==> config.mk <==
export PLATFORM = ihp-sg13g2
export DESIGN_NAME = stack_ctl
export DESIGN_NICKNAME = d
export VERILOG_FILES = /design/src/rtl/stack_pkg.sv /design/src/rtl/stack_ctl.sv
export SDC_FILE = /design/constraint.sdc
export NUM_CORES = 1
export LEC_CHECK = 0
export BUFFER_PORTS_ARGS = -buffer_cell sg13g2_buf_2
export CORE_UTILIZATION = 49
export CTS_CLUSTER_DIAMETER = 150
export DETAILED_ROUTE_END_ITERATION = 10
export PLACE_DENSITY = 0.84
export RECOVER_POWER = 25
export SLEW_MARGIN = 15
export SYNTH_ARGS = -nofsm -noshare
export SYNTH_HDL_FRONTEND = slang
export SYNTH_SLANG_ARGS = --single-unit
==> constraint.sdc <==
create_clock -name clk -period 1.6 [get_ports clk]
set_input_delay 0.16 -clock clk [delete_from_list [all_inputs] [get_ports clk]]
set_output_delay 0.16 -clock clk [all_outputs]
set_load 0.01 [all_outputs]
==> src/rtl/stack_pkg.sv <==
// Shared encodings for the data-stack controller: op codes and error codes.
package stack_pkg;

    typedef enum logic [1:0] {
        OP_NOP     = 2'd0,
        OP_PUSH    = 2'd1,
        OP_POP     = 2'd2,
        OP_REPLACE = 2'd3
    } op_t;

    typedef enum logic [1:0] {
        ERR_NONE = 2'd0,
        ERR_OVF  = 2'd1,
        ERR_UDF  = 2'd2
    } err_t;

endpackage

==> src/rtl/stack_ctl.sv <==
// Data-stack controller: TOS cached in a register, deeper entries in an
// external single-port RAM at addresses 0..depth-2. One op per cycle.
module stack_ctl
    import stack_pkg::*;
#(
    parameter int unsigned WIDTH      = 16,
    parameter int unsigned ADDR_WIDTH = 8
) (
    input  logic                  clk,
    input  logic                  rst,
    input  logic                  clear,
    input  logic                  op_valid,
    input  logic [1:0]            op,
    input  logic [WIDTH-1:0]      push_data,
    output logic [WIDTH-1:0]      tos,
    output logic [WIDTH-1:0]      nos,
    output logic [ADDR_WIDTH:0]   depth,
    output logic                  empty,
    output logic                  full,
    output logic                  err,
    output logic [1:0]            err_code,
    output logic [ADDR_WIDTH-1:0] mem_addr,
    output logic [WIDTH-1:0]      mem_din,
    output logic                  mem_we,
    input  logic [WIDTH-1:0]      mem_dout
);

    localparam logic [ADDR_WIDTH:0] CAP = {1'b1, {ADDR_WIDTH{1'b0}}};
    localparam logic [ADDR_WIDTH:0] ONE = {{ADDR_WIDTH{1'b0}}, 1'b1};
    localparam logic [ADDR_WIDTH:0] TWO = {{(ADDR_WIDTH-1){1'b0}}, 2'b10};

    logic [WIDTH-1:0]    r_tos;
    logic [ADDR_WIDTH:0] r_depth;
    logic                r_err;
    logic [1:0]          r_err_code;

    logic [WIDTH-1:0]    w_tos_nxt;
    logic [ADDR_WIDTH:0] w_depth_nxt;
    logic [ADDR_WIDTH:0] w_depth_m1;
    logic [ADDR_WIDTH:0] w_depth_m2;
    logic                w_empty;
    logic                w_full;
    logic                w_ge2;
    logic                w_push_req;
    logic                w_op_act;
    logic                w_ovf;
    logic                w_udf;

    // Status decode, RAM port drive and error detection.
    always_comb begin
        w_empty    = (r_depth == '0);
        w_full     = (r_depth == CAP);
        w_ge2      = (r_depth >= TWO);
        w_depth_m1 = r_depth - ONE;
        w_depth_m2 = r_depth - TWO;
        w_push_req = op_valid && (op == OP_PUSH);
        w_op_act   = op_valid && !clear;

        // Push spills the old TOS to slot depth-1; otherwise present slot
        // depth-2 so NOS/POP see the entry under TOS (wraps when depth<2).
        if (w_push_req && !w_empty)
            mem_addr = w_depth_m1[ADDR_WIDTH-1:0];
        else
            mem_addr = w_depth_m2[ADDR_WIDTH-1:0];

        mem_din = r_tos;
        mem_we  = w_push_req && !clear && !rst && !w_empty && !w_full;

        w_ovf = w_op_act && (op == OP_PUSH) && w_full;
        w_udf = w_op_act && ((op == OP_POP) || (op == OP_REPLACE)) && w_empty;
    end

    // Next TOS/depth for the current op; clear wins over op.
    always_comb begin
        w_tos_nxt   = r_tos;
        w_depth_nxt = r_depth;
        if (clear) begin
            w_tos_nxt   = '0;
            w_depth_nxt = '0;
        end else if (op_valid) begin
            case (op)
                OP_PUSH: begin
                    if (!w_full) begin
                        w_tos_nxt   = push_data;
                        w_depth_nxt = r_depth + ONE;
                    end
                end
                OP_POP: begin
                    if (w_ge2) begin
                        w_tos_nxt   = mem_dout;
                        w_depth_nxt = w_depth_m1;
                    end else if (!w_empty) begin
                        w_tos_nxt   = '0;
                        w_depth_nxt = '0;
                    end
                end
                OP_REPLACE: begin
                    if (!w_empty)
                        w_tos_nxt = push_data;
                end
                default: ;
            endcase
        end
    end

    // State registers with synchronous reset; error status is sticky.
    always_ff @(posedge clk) begin
        if (rst) begin
            r_tos      <= '0;
            r_depth    <= '0;
            r_err      <= 1'b0;
            r_err_code <= ERR_NONE;
        end else begin
            r_tos   <= w_tos_nxt;
            r_depth <= w_depth_nxt;
            if (!r_err && (w_ovf || w_udf)) begin
                r_err      <= 1'b1;
                r_err_code <= w_ovf ? ERR_OVF : ERR_UDF;
            end
        end
    end

    assign tos      = r_tos;
    assign nos      = mem_dout;
    assign depth    = r_depth;
    assign empty    = w_empty;
    assign full     = w_full;
    assign err      = r_err;
    assign err_code = r_err_code;

endmodule
==> results.py <==
metrics = {
    "floorplan": {
        "rows": 22,
        "die_area_mm2": 0.01490,
        "die_w_um": 122.1,
        "n_tap_cell": 0,
        "floorplan.initialDensity": 0.5169,
        "coreArea_mm2": 0.007185,
        "pin_count": 109,
        "die_y_um": 122.1,
    },
    "cts": {
        "clkTransAtPathRegs_ns": 0.05,
        "clockBufferDepth": 2,
        "cts_buffers": 5,
        "cts_hold_buffers": 0,
        "insertion_delay_ns": 0.20,
        "cts_tree": "done",
        "cts_setup_buffers": 0,
        "post_cts_resized": 0,
        "clkSinkCount": 28,
        "cts_max_level": 2,
        "cts_root_buffer": "buf_4",
    },
    "status": {
        "status": "completed",
    },
    "grt": {
        "grt_pass1_vias": 2245,
        "grt_antenna_before_repair": 0,
        "grt_max_degree": 9,
        "grt_first_pass_wirelength_um": 14710,
        "track_usage": 0.08867,
        "grt.overflow.total": 0,
    },
    "sta": {
        "rsz0062_at_grt": "false",
        "finalCriticalPeriod_ns": 1.462,
        "period_share": 0.9135,
        "finClkSkew_ns": 0.003470,
        "finalSetupViolations": 0,
        "worst_pin_slew_ns": 0.3304,
        "drv_fanout": 0,
        "hold_viol": 0,
        "whs_ns": 0.1027,
        "slew_headroom": 0.8682,
        "fmax_ghz": 0.6842,
        "maxSlewViolCount": 0,
        "setup_tns_ns": 0,
    },
    "job": {
        "maxCapViolCount": 0,
    },
    "logic_synthesis": {
        "synth.distinct_cells": 29,
        "synth.avg_cell_area_um2": 13.51,
        "netlist_area_mm2": 0.003714,
        "seq_area_frac_synth": 0.3694,
        "ys.flop_type": "dfrbpq_1",
        "synth_seq_cells": 28,
        "ys_warn_count": 1,
        "synth_cells": 275,
    },
    "critical_path": {
        "crit_chain": "nor4_2 -> nand3_1 -> o21ai_1 -> buf_8 -> buf_1 -> or3_1 -> a21oi_1",
        "cp_slowest_stage_delay_ns": 0.24,
        "rrSetupSlack_ns": 0.14,
        "cp-end-kind": "flip-flop",
        "crit_fanout": 8,
        "critPathArrivalTime_ns": 1.54,
        "required_ns": 1.68,
        "start_kind": "flip-flop",
        "worst_path_max_delay_cell": "nor4_2",
        "crit_type": "reg2reg",
        "reg2reg_depth": 7,
        "reg2reg_to": "mem_din[11]$_SDFFE_PP0P_",
        "rr_startpoint": "depth[1]$_SDFFE_PP0P_",
    },
    "placement": {
        "routabilityCongestion": 0.5256,
        "hpwl_um": 8194,
        "io_buffer_count": 108,
        "placed_cells": 393,
    },
    "pwr": {
        "ir_drop_mv": 5.051,
        "cellLeakagePower_uw": 0.1683,
        "sw_frac_of_total": 0.1815,
        "clockPowerShare": 0.186,
        "power.total_uw": 1407,
        "power.net_switching_uw": 255.3,
        "seqPwrFrac": 0.684,
        "p_per_area_mw_per_mm2": 293.4,
        "comb_power_share": 0.130,
        "p_int_uw": 1151,
    },
    "route": {
        "routed_via_density": 5.643,
        "routed_wl_um": 9642,
        "drtIter0Drc": 104,
        "drt_first_pass_iters": 4,
        "routed-via-count": 2246,
        "remaining_drc_errors": 0,
        "routedWlPerCell_um": 24.23,
        "detail-route-antenna-nets": 0,
    },
    "finish": {
        "multiInputGateArea_mm2": 0.001854,
        "diodes": 0,
        "final_cells": 398,
        "fillCellCount": 413,
        "drive_gt1_frac": 0.2362,
        "ff_latch_area_mm2": 0.001372,
        "layout.nets": 438,
        "area_delta_synth_final_pct": 29.07,
    },
    "worst_hold_path": {
        "whs_endpoint": "err$_SDFFE_PP0P_",
        "hp-start": "rst",
        "hold_path_class": "in2reg",
        "hold_depth": 2,
    },
}
## critical path: cells and delay by family (launching register included)
family / cells / cell delay [ns]
simple gates: 3 / 0.58
flops: 1 / 0.23
compound gates: 2 / 0.25
buf+inv: 2 / 0.28
## cell usage after synthesis (2+ instances only)
| library cell | n | share of area |
|---|---|---|
| buf_4 | 2 | 0.0078 |
| nor3_1 | 5 | 0.012 |
| o21ai_1 | 27 | 0.066 |
| nor2b_1 | 2 | 0.0049 |
| dfrbpq_1 | 28 | 0.37 |
| nand3_1 | 10 | 0.024 |
| nor2_1 | 12 | 0.023 |
| a21oi_1 | 31 | 0.076 |
| a22oi_1 | 20 | 0.058 |
| and2_1 | 6 | 0.015 |
| nand3b_1 | 3 | 0.010 |
| a21o_1 | 3 | 0.010 |
| buf_2 | 5 | 0.012 |
| nand2_1 | 9 | 0.018 |
| mux2_1 | 3 | 0.015 |
| xnor2_1 | 5 | 0.020 |
| and3_1 | 3 | 0.010 |
| nor4_1 | 5 | 0.015 |
| nand2b_1 | 4 | 0.0098 |
| inv_1 | 8 | 0.012 |
| or4_1 | 3 | 0.012 |
| or3_1 | 18 | 0.062 |
| buf_1 | 50 | 0.098 |
| nand4_1 | 7 | 0.021 |
| or2_1 | 2 | 0.0049 |
## how the worst max path moves through the flow
stage                     slack, ns                  start                       end
after floorplan                0.27  depth[1]$_SDFFE_PP0P_  mem_din[15]$_SDFFE_PP0P_
after global placement         0.21  depth[5]$_SDFFE_PP0P_   mem_din[4]$_SDFFE_PP0P_
after detailed placement       0.17  depth[1]$_SDFFE_PP0P_  mem_din[11]$_SDFFE_PP0P_
after CTS                      0.15  depth[1]$_SDFFE_PP0P_  mem_din[11]$_SDFFE_PP0P_
after global routing           0.05  depth[5]$_SDFFE_PP0P_   mem_din[0]$_SDFFE_PP0P_
final                          0.14  depth[1]$_SDFFE_PP0P_  mem_din[11]$_SDFFE_PP0P_
## placed cells by master, fill, tap and decap left out, drive strengths merged, types with 2 or more instances in the layout
cell type,synthesis,final
o21ai,27,27
a22oi,20,20
xnor2,5,5
and2,6,6
a21oi,31,31
mux2,3,3
dfrbpq,28,28
nor4,6,6
inv,8,8
nand3,10,10
tiehi,1,28
or3,18,18
and3,3,3
nand2b,4,4
nand2,9,9
nand3b,3,3
nor3,5,5
nor2b,2,2
a21o,3,3
or4,3,3
nand4,7,7
nor2,12,12
buf,57,153
or2,2,2
## metal layers
| layer | GRT usage | wire [um] | up-vias |
|---|---|---|---|
| Metal1 | - | - | 1195 |
| Metal2 | 0.2381 | 5574 | 1010 |
| Metal3 | 0.1294 | 3868 | 41 |
| Metal4 | 0 | 199 | 0 |
| Metal5 | 0 | 0 | - |
## cell type report
| class | count | area share |
|---|---|---|
| Multi-Input combinational cell | 181 | 0.3868 |
| Timing Repair Buffer | 148 | 0.2604 |
| Clock buffer | 5 | 0.01514 |
| Sequential cell | 28 | 0.2861 |
| Inverter | 8 | 0.009084 |
| Tie cell | 28 | 0.04239 |
## flip-flops by register name, summed over array words and instances (netlist names)
signal	cells
depth	9
err	1
err_code	2
mem_din	16
## per-stage QoR
stage	util	setup slack [ns]	cell area, um2
6_report	0.6672	0.1384	4794
5_1_grt	0.6672	0.04730	4794
4_1_cts	0.6732	0.1515	4837
3_5_place_dp	0.6631	0.1702	4765
3_3_place_gp	0.6631	0.2133	4765
2_1_floorplan	-	0.2709	3910
## power by group through the flow
stage,clock (uW),sequential [uW],combinational [uW]
detailed placement,0,976,185
global route,286,962,201
global placement,0,975,180
CTS,265,962,186
finish,262,962,183
floorplan,0,976,97.7
## cell families (layout without fill, tap and decap cells)
logic type / Yosys count / in the layout / synth area share
and+or+nand+nor: 91 / 91 / 0.2507
AOI/OAI and AO/OA: 82 / 82 / 0.2143
buffers and inverters: 65 / 161 / 0.1295
DFF: 28 / 28 / 0.3694
xor gates and xnor gates: 5 / 5 / 0.01954
muxes: 3 / 3 / 0.01466
other: 1 / 28 / 0.001954
Power figures use the tool's default switching activity.
